[src/rtl/taiga_types.sv]
// Shared type definitions for the credit sender slice.
package taiga_types;

    typedef enum logic [1:0] {
        RUN   = 2'd0,
        DRAIN = 2'd1,
        DONE  = 2'd2
    } drain_state_e;

endpackage

[src/rtl/one_hot_credit_sender_if.sv]
// Producer-side bus of the credit sender: upstream handshake, downstream push,
// credit return, drain control and status. master = the sender, slave = its environment.
interface one_hot_credit_sender_if #(
    parameter int DATA_WIDTH = 32
);
    import taiga_types::*;

    // Handshake: a transfer happens in every cycle where in_valid and in_ready are
    // both 1 at the clock edge; in_ready never depends on in_valid, and out_push is
    // a one-cycle strobe the downstream buffer must accept unconditionally.
    logic                  in_valid;
    logic [DATA_WIDTH-1:0] in_data;
    logic                  in_ready;
    logic                  out_push;
    logic [DATA_WIDTH-1:0] out_data;
    logic                  credit_return;
    logic                  drain_req;
    logic                  drain_done;
    logic                  credits_none;
    logic                  credits_last;
    logic                  credits_all;
    logic                  credit_error;
    drain_state_e          state;

    modport master (
        input  in_valid, in_data, credit_return, drain_req,
        output in_ready, out_push, out_data, drain_done,
               credits_none, credits_last, credits_all, credit_error, state
    );

    modport slave (
        output in_valid, in_data, credit_return, drain_req,
        input  in_ready, out_push, out_data, drain_done,
               credits_none, credits_last, credits_all, credit_error, state
    );

endinterface

[src/rtl/one_hot_credit_chain.sv]
// One-hot credit counter: bit k set means k credits held. Mirrors the receiver's
// occupancy chain in the opposite direction (take shifts down, give shifts up).
module one_hot_credit_chain #(
    parameter int DEPTH = 4
) (
    input  logic clk,
    input  logic rst,
    input  logic take,
    input  logic give,
    output logic none,
    output logic last,
    output logic all,
    output logic error
);
    localparam logic [DEPTH:0] CHAIN_RESET = {1'b1, {DEPTH{1'b0}}};

    logic [DEPTH:0] chain_q, chain_d;
    logic           error_q, error_d;

    always_comb begin
        chain_d = chain_q;
        error_d = error_q;
        if (take && !give && !chain_q[0]) begin
            chain_d = chain_q >> 1;
        end else if (give && !take) begin
            // A give with every credit already home is a protocol violation: saturate and flag.
            if (chain_q[DEPTH]) begin
                error_d = 1'b1;
            end else begin
                chain_d = chain_q << 1;
            end
        end
    end

    always_ff @(posedge clk or posedge rst) begin
        if (rst) begin
            chain_q <= CHAIN_RESET;
            error_q <= 1'b0;
        end else begin
            chain_q <= chain_d;
            error_q <= error_d;
        end
    end

    assign none  = chain_q[0];
    assign last  = chain_q[1];
    assign all   = chain_q[DEPTH];
    assign error = error_q;

endmodule

[src/rtl/one_hot_credit_sender.sv]
// Credit-gated send stage: forwards upstream transfers as registered push pulses,
// one credit per push, with a drain FSM that quiesces until every credit is home.
module one_hot_credit_sender #(
    parameter int CREDITS    = 4,
    parameter int DATA_WIDTH = 32
) (
    input logic                     clk,
    input logic                     rst,
    one_hot_credit_sender_if.master bus
);
    import taiga_types::*;

    drain_state_e          state_q, state_d;
    logic                  push_q, push_d;
    logic [DATA_WIDTH-1:0] data_q, data_d;

    logic in_ready;
    logic drain_done;
    logic send;
    logic credits_none, credits_last, credits_all, credit_error;

    one_hot_credit_chain #(.DEPTH(CREDITS)) u_chain (
        .clk  (clk),
        .rst  (rst),
        .take (send),
        .give (bus.credit_return),
        .none (credits_none),
        .last (credits_last),
        .all  (credits_all),
        .error(credit_error)
    );

    // in_ready comes only from registered state, so a returned credit is usable the cycle after.
    always_comb begin
        state_d    = state_q;
        in_ready   = 1'b0;
        drain_done = 1'b0;
        unique case (state_q)
            RUN: begin
                in_ready = ~credits_none;
                if (bus.drain_req) state_d = DRAIN;
            end
            DRAIN: begin
                if (!bus.drain_req)                state_d = RUN;
                else if (credits_all && !push_q)   state_d = DONE;
            end
            DONE: begin
                drain_done = 1'b1;
                if (!bus.drain_req) state_d = RUN;
            end
            default: state_d = RUN;
        endcase
    end

    always_comb begin
        send   = bus.in_valid & in_ready;
        push_d = send;
        data_d = send ? bus.in_data : data_q;
    end

    always_ff @(posedge clk or posedge rst) begin
        if (rst) begin
            state_q <= RUN;
            push_q  <= 1'b0;
            data_q  <= '0;
        end else begin
            state_q <= state_d;
            push_q  <= push_d;
            data_q  <= data_d;
        end
    end

    assign bus.in_ready     = in_ready;
    assign bus.out_push     = push_q;
    assign bus.out_data     = data_q;
    assign bus.drain_done   = drain_done;
    assign bus.credits_none = credits_none;
    assign bus.credits_last = credits_last;
    assign bus.credits_all  = credits_all;
    assign bus.credit_error = credit_error;
    assign bus.state        = state_q;

endmodule

[src/flat_wrapper.sv]
// flat-port wrapper written by rule: the top's interface ports become plain ports
module one_hot_credit_sender_flat import taiga_types::*;
#(
    parameter int CREDITS    = 4,
    parameter int DATA_WIDTH = 32
)
  (clk, rst, bus_in_valid, bus_in_data, bus_credit_return, bus_drain_req, bus_in_ready, bus_out_push, bus_out_data, bus_drain_done, bus_credits_none, bus_credits_last, bus_credits_all, bus_credit_error, bus_state);
  one_hot_credit_sender_if #(.DATA_WIDTH(DATA_WIDTH)) bus_i ();
  input logic clk;
  input logic rst;
  input wire logic [$bits(bus_i.in_valid)-1:0] bus_in_valid;
  input wire logic [$bits(bus_i.in_data)-1:0] bus_in_data;
  input wire logic [$bits(bus_i.credit_return)-1:0] bus_credit_return;
  input wire logic [$bits(bus_i.drain_req)-1:0] bus_drain_req;
  output wire logic [$bits(bus_i.in_ready)-1:0] bus_in_ready;
  output wire logic [$bits(bus_i.out_push)-1:0] bus_out_push;
  output wire logic [$bits(bus_i.out_data)-1:0] bus_out_data;
  output wire logic [$bits(bus_i.drain_done)-1:0] bus_drain_done;
  output wire logic [$bits(bus_i.credits_none)-1:0] bus_credits_none;
  output wire logic [$bits(bus_i.credits_last)-1:0] bus_credits_last;
  output wire logic [$bits(bus_i.credits_all)-1:0] bus_credits_all;
  output wire logic [$bits(bus_i.credit_error)-1:0] bus_credit_error;
  output wire logic [$bits(bus_i.state)-1:0] bus_state;
  assign bus_i.in_valid = bus_in_valid;
  assign bus_i.in_data = bus_in_data;
  assign bus_i.credit_return = bus_credit_return;
  assign bus_i.drain_req = bus_drain_req;
  assign bus_in_ready = bus_i.in_ready;
  assign bus_out_push = bus_i.out_push;
  assign bus_out_data = bus_i.out_data;
  assign bus_drain_done = bus_i.drain_done;
  assign bus_credits_none = bus_i.credits_none;
  assign bus_credits_last = bus_i.credits_last;
  assign bus_credits_all = bus_i.credits_all;
  assign bus_credit_error = bus_i.credit_error;
  assign bus_state = bus_i.state;
  one_hot_credit_sender #(.CREDITS(CREDITS), .DATA_WIDTH(DATA_WIDTH)) u_core (.clk(clk), .rst(rst), .bus(bus_i));
endmodule
[config.mk]
export PLATFORM = asap7
export DESIGN_NAME = one_hot_credit_sender_flat
export DESIGN_NICKNAME = d
export VERILOG_FILES = /design/src/rtl/taiga_types.sv /design/src/rtl/one_hot_credit_sender_if.sv /design/src/rtl/one_hot_credit_chain.sv /design/src/rtl/one_hot_credit_sender.sv /design/src/flat_wrapper.sv
export SDC_FILE = /design/constraint.sdc
export NUM_CORES = 1
export LEC_CHECK = 0
export BUFFER_PORTS_ARGS = -buffer_cell BUFx2_ASAP7_75t_R
export CAP_MARGIN = 20
export CORE_AREA = 1 1 10 10.2
export CORNER = WC
export CTS_CLUSTER_DIAMETER = 25
export CTS_CLUSTER_SIZE = 24
export DETAILED_ROUTE_END_ITERATION = 10
export DIE_AREA = 0 0 11 11.2
export GPL_TIMING_DRIVEN = 1
export PLACE_DENSITY = 0.59
export SYNTH_ARGS = -nofsm -noshare
export SYNTH_HDL_FRONTEND = slang
export SYNTH_SLANG_ARGS = --single-unit
[constraint.sdc]
# times in ps, capacitances in fF
create_clock -name clk -period 600 [get_ports clk]
set_input_delay 30 -clock clk [delete_from_list [all_inputs] [get_ports clk]]
set_output_delay 30 -clock clk [all_outputs]
set_load 3 [all_outputs]
==> results of run 1 <==
-- metal layers --
layer / global-route usage [%] / vias to the layer above / part of all wire, %
M1: - / 894 / -
M2: 12.94 / 1158 / 39
M3: 12.42 / 124 / 46
M4: 3.506 / 37 / 12
M5: 1.957 / 0 / 3.6
M6: 0 / 0 / 0
M7: 0 / - / 0
-- kinds of logic (layout without fill, tap and decap cells) --
| kind of cell | after synthesis | count (layout) |
|---|---|---|
| other cells | 1 | 41 |
| compound gates | 46 | 46 |
| buf+inv | 54 | 200 |
| simple gates | 46 | 46 |
| flops | 41 | 41 |
-- worst paths after layout --
check	end	from	slack, ps	cells past startpoint
setup / recovery	u_core.u_chain.chain_q[1]$_DFFE_PP0P_	u_core.bus.state[0]$_DFFE_PP0P_	99	6
hold / removal	u_core.bus.out_data[0]$_DFFE_PP0P_	rst	5	3
setup reg to reg	u_core.u_chain.chain_q[1]$_DFFE_PP0P_	u_core.bus.state[0]$_DFFE_PP0P_	99	6
hold reg to reg	u_core.u_chain.error$_DFFE_PP0P_	u_core.u_chain.error$_DFFE_PP0P_	82	1
max in group asynchronous	u_core.bus.out_data[18]$_DFFE_PP0P_	rst	438	4
min in group clk	u_core.bus.out_data[5]$_DFFE_PP0P_	bus_in_valid	14	3
-- Yosys cell counts --
cell type,number,area share (%)
INVx2_ASAP7_75t_R,1,0.21
DFFASRHQNx1_ASAP7_75t_R,41,57
NOR2x1_ASAP7_75t_R,1,0.32
AOI21x1_ASAP7_75t_R,3,1.3
NAND2x1_ASAP7_75t_R,1,0.32
OA21x2_ASAP7_75t_R,35,13
OAI21x1_ASAP7_75t_R,2,0.85
OR3x1_ASAP7_75t_R,2,0.64
INVx1_ASAP7_75t_R,43,6.9
AND3x1_ASAP7_75t_R,4,1.3
AND2x2_ASAP7_75t_R,1,0.32
AO21x1_ASAP7_75t_R,3,0.96
OR2x2_ASAP7_75t_R,35,11
OA22x2_ASAP7_75t_R,1,0.53
AND4x1_ASAP7_75t_R,1,0.37
BUFx3_ASAP7_75t_R,2,0.64
BUFx2_ASAP7_75t_R,5,1.3
TIEHIx1_ASAP7_75t_R,1,0.16
BUFx6f_ASAP7_75t_R,3,1.6
NAND2x2_ASAP7_75t_R,1,0.53
OA211x2_ASAP7_75t_R,2,0.85
-- state kept, by name, summed over array words and instances, names as in the netlist --
signal	cells
u_core.bus.out_data	32
u_core.bus.out_push	1
u_core.bus.state	2
u_core.u_chain.chain_q	5
u_core.u_chain.error	1
-- where the power goes --
part	total (uW)	internal (uW)	switching, uW
clock	33.3	12.9	20.4
sequential	121	109	12.1
combinational	186	95.9	89.5
-- final cells by class --
cell class                      count  share of cell area [%]
Clock buffer                        7                   1.473
Clock inverter                      1                  0.1753
Inverter                           44                   4.698
Multi-Input combinational cell     92                   21.39
Sequential cell                    41                   37.38
Tap cell                           66                   4.628
Tie cell                           41                   4.313
Timing Repair Buffer              148                   25.95
-- what timing repair did --
item	CTS	global route
endpoints found under the hold margin	59	3
hold buffers	66	3
endpoints found under the setup margin	0	0
-- through the flow --
step                      power, uW  instance area, sq um
after detailed placement      304.5                 35.87
after global placement        303.8                 35.87
after global routing          354.1                 41.58
after CTS                     342.7                 41.36
after floorplan               265.4                 29.15
final                         340.2                 41.58
-- critical path, delay by kind of cell, from the launching register on --
family,cells,cell delay [ps]
buffers and inverters,1,106
flip-flops,1,117
AO/OA/AOI/OAI,2,76
AND/OR/NAND/NOR,3,171
==> PnR_summary.wiki, run 1 <==
{| class="wikitable"
! Metric !! Value
|-
| Total iterations of the first detailed-routing run || 3
|-
| Max Root-Sink Buffers || 2
|-
| Number of CTS-inserted buffers || 5
|-
| Period minus WS final || 500.8 ps
|-
| Number of synthesized register bits || 41
|-
| Compound-Gate Fraction of Synth Area || 17.51%
|-
| Static power due to leakage || 0.3871 uW
|-
| Final design utilization || 52.06%
|-
| RSZ-0062 raised after global routing || no
|-
| Netlist area before placement || 27.40 sq um
|-
| Most common cell after layout, fill and taps aside || BUFx2_ASAP7_75t_R
|-
| Status || completed
|-
| Worst hold slack after final layout || 5.402 ps
|-
| Total global routing track utilization || 6.278%
|-
| Count of final max-slew check failures || 0
|-
| Final std cells w/o fill || 440
|-
| Global-route wire length before repair || 1.010 mm
|-
| Root buffer cell || BUFx2_ASAP7_75t_R
|-
| Core Box Area || 79.87 sq um
|-
| Total negative slack || 0 ps
|-
| Maximum number of pins on one net before global-route repair || 40
|-
| Via-per-instance ratio || 5.030
|-
| Routed wl M3 || 275 um
|-
| Worst min-delay path category || in2async
|-
| Worst Path Max Fanout || 39
|-
| Number of global-route vias before repair || 2,331
|-
| Nets@finish || 410
|-
| DRC violation count after routing || 0
|-
| Detail Placement HPWL || 404.2 um
|-
| Post-CTS resize count || 0
|-
| Fraction of layout instances using a drive strength above 1 || 62.30%
|-
| Area overhead of the layout relative to synthesis || 51.78%
|-
| Most frequent cells in the layout || 154 x BUFx2_ASAP7_75t_R, 42 x INVx1_ASAP7_75t_R, 41 x DFFASRHQNx1_ASAP7_75t_R, 41 x TIEHIx1_ASAP7_75t_R
|-
| Register area share after synthesis || 56.73%
|-
| Area fraction in and, or, nand and nor cells after synthesis || 14.95%
|-
| Placer congestion estimate || 0.5240
|-
| Number of I/O pins || 78
|-
| Buffers added on ports || 77
|-
| DRT antenna net count || 0
|-
| TritonCTS sink count || 41
|-
| Final antenna diode count || 0
|-
| Endpoint required time on the critical path || 654 ps
|-
| Clock Latency Late Sink || 80 ps
|-
| Area enclosed by the die boundary || 123.2 sq um
|-
| Area share of xor/xnor cells in the synthesized design || 0%
|-
| Total wirelength of the detailed-routed design || 604 um
|-
| Number of filler instances in the final layout || 449
|-
| Multi-input logic area || 8.894 sq um
|-
| Placement-stage worst setup slack || 101.8 ps
|-
| Slowest cell on the critical path || DFFASRHQNx1_ASAP7_75t_R
|-
| Horizontal die dimension || 11 um
|-
| Register area || 15.54 sq um
|-
| Height of the chip || 11.20 um
|-
| Clock-pin transition on the worst setup and hold timing paths || 59 ps
|-
| Final Hold Violating Endpoints || 0
|-
| Total vias in the final route || 2,213
|-
| Post-CTS setup repair buffer count || 0
|-
| Count of distinct cell types in the synthesized netlist || 21
|-
| CP startpoint kind || flop
|-
| Dominant combinational cell family by area after synthesis || compound AO/OA/AOI/OAI gates
|-
| Routed length on M2 || 233 um
|-
| Arrival time at the worst endpoint || 555 ps
|-
| Number of H-tree levels || 2
|-
| Headroom to the max-slew limit || 36.05%
|-
| Mean cell area of the mapped netlist || 0.1457 sq um
|-
| Max-cap violation count || 0
|-
| Max incr delay on CP || 117 ps
|-
| TritonCTS clock tree || done
|-
| Total placed cells including tap cells || 363
|-
| Std cell rows || 33
|-
| Count of final setup violators || 0
|-
| Total M4 wirelength after detailed routing || 72 um
|-
| GRT Residual Overflow || 0
|-
| Initial core utilization || 34.30%
|-
| Max rail drop VDD || 1.757 mV
|-
| Power density of the placed cells || 8182 nW/um^2
|-
| Average wire length per cell after detail routing || 1.373 um
|-
| Warnings from Yosys || 1
|-
| Adder-cell share of the synthesized area || 0%
|-
| Worst setup path class || reg2reg
|-
| Fmax || 1997 MHz
|-
| Tcrit/Tclk final || 83.46%
|-
| Setup clock skew after layout || 7.464 ps
|-
| Ordered list of cells on the worst path || AND3x1, NAND2x2, INVx2, OR2x2, OA211x2, AOI21x1
|-
| DR iter-0 viols || 40
|-
| Worst Setup End Kind || flop
|-
| Tightest Pin Transition || 204.6 ps
|-
| Cell count after synthesis || 188
|-
| Final WS setup || 99.23 ps
|}
No activity file was read; power rests on OpenSTA's default activity.
==> run 2, diff against run 1 <==
- PLACE_DENSITY: 0.59 -> 0.62
- clock period: 600 -> 460 ps (I/O delays scaled with it)
==> run 2 against run 1 <==
Compared with the run above:
- utilization is 0.13 points higher
- die area unchanged
- power increased by 30%
- critical path depth is the same
- non-clock buffer count increased by 2
==> PnR_summary.wiki, run 2 (same netlist as run 1, synthesis figures left out) <==
{| class="wikitable"
! Metric !! Value
|-
| Status || completed
|-
| Most common cell after layout, fill and taps aside || BUFx2_ASAP7_75t_R
|-
| Fmax || 2526 MHz
|-
| RSZ-0062 raised after global routing || no
|-
| Count of final setup violators || 0
|-
| Root buffer cell || BUFx2_ASAP7_75t_R
|-
| Worst setup path class || reg2reg
|-
| Instance area at placement || 36.01 sq um
|-
| Cells on Worst Hold Path || 4
|-
| Final Hold Violating Endpoints || 0
|-
| Max incr delay on CP || 108 ps
|-
| Power density of the placed cells || 10,580 nW/um^2
|-
| Max reg flops || 32
|-
| Clock Latency Late Sink || 77 ps
|-
| Setup clock skew after layout || 6.908 ps
|-
| Number of CTS-inserted buffers || 5
|-
| Max rail drop VDD || 2.564 mV
|-
| Fraction of layout instances using a drive strength above 1 || 62.30%
|-
| Std cell rows || 33
|-
| Max Root-Sink Buffers || 2
|-
| CP startpoint kind || flop
|-
| Buffers added on ports || 77
|-
| TritonCTS clock tree || done
|-
| Slowest cell on the critical path || DFFASRHQNx1_ASAP7_75t_R
|-
| GRT Residual Overflow || 0
|-
| Area overhead of the layout relative to synthesis || 52.15%
|-
| Ordered list of cells on the worst path || AND3x1, NAND2x2, INVx2, BUFx5, OR2x2, OA21x2
|-
| DRC violation count after routing || 0
|-
| Count of final max-slew check failures || 0
|-
| Average wire length per cell after detail routing || 1.336 um
|-
| TritonCTS sink count || 41
|-
| Height of the chip || 11.20 um
|-
| Global-route wire length before repair || 973 um
|-
| Number of global-route vias before repair || 2,248
|-
| Initial core utilization || 34.30%
|-
| Most frequent cells in the layout || 152 x BUFx2_ASAP7_75t_R, 42 x INVx1_ASAP7_75t_R, 41 x DFFASRHQNx1_ASAP7_75t_R, 41 x TIEHIx1_ASAP7_75t_R
|-
| Static power due to leakage || 0.3917 uW
|-
| Worst min-delay path category || in2reg
|-
| Detail Placement HPWL || 404.6 um
|-
| Hold buffers post-CTS || 69
|-
| Startpoint of the worst hold path || bus_drain_req
|-
| Nets@finish || 412
|-
| Register-to-Register Path Depth || 6
|-
| Number of H-tree levels || 2
|-
| Setup slack of the worst register-to-register path || 64 ps
|-
| Core Box Area || 79.87 sq um
|-
| Worst Hold Endpoint || u_core.bus.state[1]$_DFFE_PP0P_
|-
| Final design utilization || 52.19%
|-
| Register area || 15.54 sq um
|-
| Area enclosed by the die boundary || 123.2 sq um
|-
| Placer congestion estimate || 0.5252
|-
| Via-per-instance ratio || 5.007
|-
| Clock-pin transition on the worst setup and hold timing paths || 52 ps
|-
| Total iterations of the first detailed-routing run || 2
|-
| Endpoint required time on the critical path || 512 ps
|-
| Arrival time at the worst endpoint || 448 ps
|-
| Post-CTS setup repair buffer count || 0
|-
| Reg-to-reg endpoint || u_core.bus.out_data[11]$_DFFE_PP0P_
|-
| Total wirelength of the detailed-routed design || 588 um
|-
| Worst Setup End Kind || flop
|-
| Placement-stage worst setup slack || 71.13 ps
|-
| Finished layout cell area || 41.68 sq um
|-
| Total global routing track utilization || 6.014%
|-
| Final WS setup || 64.09 ps
|-
| Post-CTS resize count || 0
|-
| Headroom to the max-slew limit || 47.63%
|-
| Max-cap violation count || 0
|-
| DR iter-0 viols || 81
|-
| Number of filler instances in the final layout || 448
|-
| Reg2reg start || u_core.bus.state[0]$_DFFE_PP0P_
|-
| Final antenna diode count || 0
|-
| DRT antenna net count || 0
|-
| Worst Path Max Fanout || 28
|-
| Horizontal die dimension || 11 um
|-
| Maximum number of pins on one net before global-route repair || 38
|-
| Multi-input logic area || 8.894 sq um
|-
| Tcrit/Tclk final || 86.07%
|-
| Total negative slack || 0 ps
|-
| Tightest Pin Transition || 167.6 ps
|-
| Total vias in the final route || 2,203
|-
| Period minus WS final || 395.9 ps
|-
| Number of I/O pins || 78
|}
## run 2: cell type report
type | instances | area share, %
clock buffers | 6 | 1.364
well taps | 66 | 4.617
inverters | 44 | 4.687
tie cells | 41 | 4.302
multi-input cells | 92 | 21.34
repair buffers | 150 | 26.41
flip-flops and latches | 41 | 37.29
## run 2: how the worst max path moves through the flow
stage | start | end | slack [ps] | cells past startpoint
floorplan | u_core.bus.state[0]$_DFFE_PP0P_ | u_core.u_chain.chain_q[2]$_DFFE_PP0P_ | 93 | 8
global placement | u_core.bus.state[0]$_DFFE_PP0P_ | u_core.bus.out_data[4]$_DFFE_PP0P_ | 79 | 6
detailed placement | u_core.bus.state[0]$_DFFE_PP0P_ | u_core.bus.out_data[6]$_DFFE_PP0P_ | 71 | 6
CTS | u_core.bus.state[0]$_DFFE_PP0P_ | u_core.bus.out_data[31]$_DFFE_PP0P_ | 64 | 6
global route | u_core.bus.state[0]$_DFFE_PP0P_ | u_core.bus.out_data[11]$_DFFE_PP0P_ | 46 | 6
finish | u_core.bus.state[0]$_DFFE_PP0P_ | u_core.bus.out_data[11]$_DFFE_PP0P_ | 64 | 6
## run 2: through the flow
| stage | std cells | hold WS (ps) | total power, uW |
|---|---|---|---|
| 3_3_place_gp | 364 | 53.67 | 396.8 |
| 6_report | 440 | 14.02 | 441.0 |
| 2_1_floorplan | 228 | 24.69 | 346.2 |
| 5_1_grt | 440 | 8.823 | 459.3 |
| 4_1_cts | 439 | 0.2546 | 445.8 |
| 3_5_place_dp | 364 | 54.04 | 398.0 |
## run 2: where the power goes
part           internal [uW]  switching (uW)
registers                142            15.9
clock network           15.9            24.2
logic                    126             116
## run 2: critical path, delay by kind of cell (launching register included)
kind,cells,cell delay (ps)
AOI/OAI and AO/OA,1,32
buffers and inverters,2,103
DFF,1,108
and+or+nand+nor,3,121
## run 2: routing by layer
metal  routed length [um]  vias up  global-route usage, %  share of wire [%]
M7                      0        -                      0                  0
M6                      0        0                      0                  0
M5                     28        0                  1.992                4.8
M4                     70       36                  3.409                 12
M3                    268      133                  11.73                 46
M2                    220     1138                  12.41                 37
M1                      -      896                      -                  -
==> run 3, diff against run 2 <==
- PLACE_DENSITY: 0.62 -> 0.59
- clock period: 460 -> 490 ps (I/O delays scaled with it)
==> run 3 against run 2 <==
Compared with the run above:
- design area about the same
- largest cell class unchanged
- power down 5.8%
- die area unchanged
- worst hold slack better by 0.84 ps
- largest power group unchanged
- final cell count unchanged
- register-to-register slack better by 10 ps
- sequential cell count unchanged
- sequential share of layout area about the same
- non-clock buffer count down 1
- wire length up 0.51%
- clock skew up 0.72 ps
- highest routed layer unchanged
==> PnR_summary.wiki, run 3 (same netlist as run 1, synthesis figures left out) <==
{| class="wikitable"
! Metric !! Value
|-
| Register area || 15.54 sq um
|-
| GRT Residual Overflow || 0
|-
| DRC violation count after routing || 0
|-
| CP startpoint kind || flop
|-
| Std cell rows || 33
|-
| TritonCTS sink count || 41
|-
| Placer congestion estimate || 0.5296
|-
| Core Box Area || 79.87 sq um
|-
| Buffers added on ports || 77
|-
| Routed wl M3 || 259 um
|-
| Register-to-Register Path Depth || 5
|-
| Fraction of layout instances using a drive strength above 1 || 62.30%
|-
| Worst Setup End Kind || flop
|-
| Final antenna diode count || 0
|-
| Worst setup path class || reg2reg
|-
| Number of global-route vias before repair || 2,349
|-
| Endpoint required time on the critical path || 543 ps
|-
| Number of filler instances in the final layout || 453
|-
| Total global routing track utilization || 6.161%
|-
| RSZ-0062 raised after global routing || no
|-
| Initial core utilization || 34.30%
|-
| Tightest Pin Transition || 208.9 ps
|-
| Area enclosed by the die boundary || 123.2 sq um
|-
| Tcrit/Tclk final || 84.88%
|-
| Number of CTS-inserted buffers || 5
|-
| Area overhead of the layout relative to synthesis || 52.05%
|-
| Routed length on M2 || 229 um
|-
| Post-CTS setup repair buffer count || 0
|-
| Final Hold Violating Endpoints || 0
|-
| Total vias in the final route || 2,164
|-
| Number of H-tree levels || 2
|-
| DRT antenna net count || 0
|-
| DR iter-0 viols || 82
|-
| Status || completed
|-
| Multi-input logic area || 8.894 sq um
|-
| Average wire length per cell after detail routing || 1.343 um
|-
| Count of final max-slew check failures || 0
|-
| Max-cap violation count || 0
|-
| Root buffer cell || BUFx2_ASAP7_75t_R
|-
| Setup clock skew after layout || 7.624 ps
|-
| Power density of the placed cells || 9973 nW/um^2
|-
| Worst min-delay path category || in2reg
|-
| Headroom to the max-slew limit || 34.72%
|-
| Instance area at placement || 36.01 sq um
|-
| Clock Latency Late Sink || 78 ps
|-
| Max Root-Sink Buffers || 2
|-
| Total iterations of the first detailed-routing run || 2
|-
| Maximum number of pins on one net before global-route repair || 38
|-
| Clock-pin transition on the worst setup and hold timing paths || 54 ps
|-
| Height of the chip || 11.20 um
|-
| Fmax || 2404 MHz
|-
| Via-per-instance ratio || 4.918
|-
| Arrival time at the worst endpoint || 469 ps
|-
| Period minus WS final || 415.9 ps
|-
| Static power due to leakage || 0.3907 uW
|-
| Hold buffers post-CTS || 69
|-
| Post-CTS resize count || 0
|-
| Detail Placement HPWL || 398.9 um
|-
| Number of I/O pins || 78
|-
| Most frequent cells in the layout || 154 x BUFx2_ASAP7_75t_R, 42 x INVx1_ASAP7_75t_R, 41 x DFFASRHQNx1_ASAP7_75t_R, 41 x TIEHIx1_ASAP7_75t_R
|-
| Cells on Worst Hold Path || 4
|-
| Total M4 wirelength after detailed routing || 67 um
|-
| Finished layout cell area || 41.66 sq um
|-
| Count of final setup violators || 0
|-
| TritonCTS clock tree || done
|-
| Horizontal die dimension || 11 um
|-
| Worst Path Max Fanout || 37
|-
| Total wirelength of the detailed-routed design || 591 um
|-
| Nets@finish || 411
|-
| Most common cell after layout, fill and taps aside || BUFx2_ASAP7_75t_R
|-
| Total negative slack || 0 ps
|-
| Final design utilization || 52.15%
|-
| Max rail drop VDD || 2.307 mV
|-
| Global-route wire length before repair || 991 um
|-
| Max reg flops || 32
|}
[run 3: worst paths after layout]
path | from | to | slack, ps
min in group asynchronous | rst | u_core.bus.out_data[0]$_DFFE_PP0P_ | 16
setup / recovery | u_core.bus.state[0]$_DFFE_PP0P_ | u_core.u_chain.chain_q[2]$_DFFE_PP0P_ | 74
hold reg to reg | u_core.u_chain.error$_DFFE_PP0P_ | u_core.u_chain.error$_DFFE_PP0P_ | 81
setup reg to reg | u_core.bus.state[0]$_DFFE_PP0P_ | u_core.u_chain.chain_q[2]$_DFFE_PP0P_ | 74
max in group asynchronous | rst | u_core.bus.out_data[27]$_DFFE_PP0P_ | 325
hold / removal | bus_drain_req | u_core.bus.state[1]$_DFFE_PP0P_ | 15
[run 3: area by class of cell]
cell class / count / area share, %
sequential: 41 / 37.31
tap: 66 / 4.620
multi-input combinational: 92 / 21.35
clock buffer: 7 / 1.470
timing repair buffer: 149 / 26.25
tie: 41 / 4.305
inverter: 44 / 4.690
[run 3: metal layers]
layer	part of all wire [%]	vias up	track usage [%]
M1	-	895	-
M2	39	1104	12.86
M3	44	129	11.78
M4	11	36	3.149
M5	5.9	0	2.576
M6	0	0	0
M7	0	-	0
[run 3: per-stage QoR]
stage / hold WS (ps) / std cells / worst slack (ps) / total power [uW]
floorplan: 26.19 / 228 / 123.4 / 325.0
global placement: 56.33 / 364 / 85.30 / 373.1
detailed placement: 56.39 / 364 / 74.94 / 373.7
CTS: 10.30 / 440 / 71.33 / 418.7
global route: 6.285 / 440 / 57.30 / 433.1
finish: 14.86 / 440 / 74.11 / 415.4
[run 3: critical path, stage by stage (launching register included)]
cell and delay [ps]:
DFFASRHQNx1_ASAP7_75t_R 110, AND3x1_ASAP7_75t_R 60, NAND2x2_ASAP7_75t_R 20, BUFx2_ASAP7_75t_R 95, OA211x2_ASAP7_75t_R 85, AOI21x1_ASAP7_75t_R 20
[run 3: power by group]
group	internal [uW]	leakage, uW	switching [uW]	total [uW]
Combinational	119	0.273	109	228
Sequential	133	0.109	15.1	149
Clock	15.1	0.00896	23.5	38.6
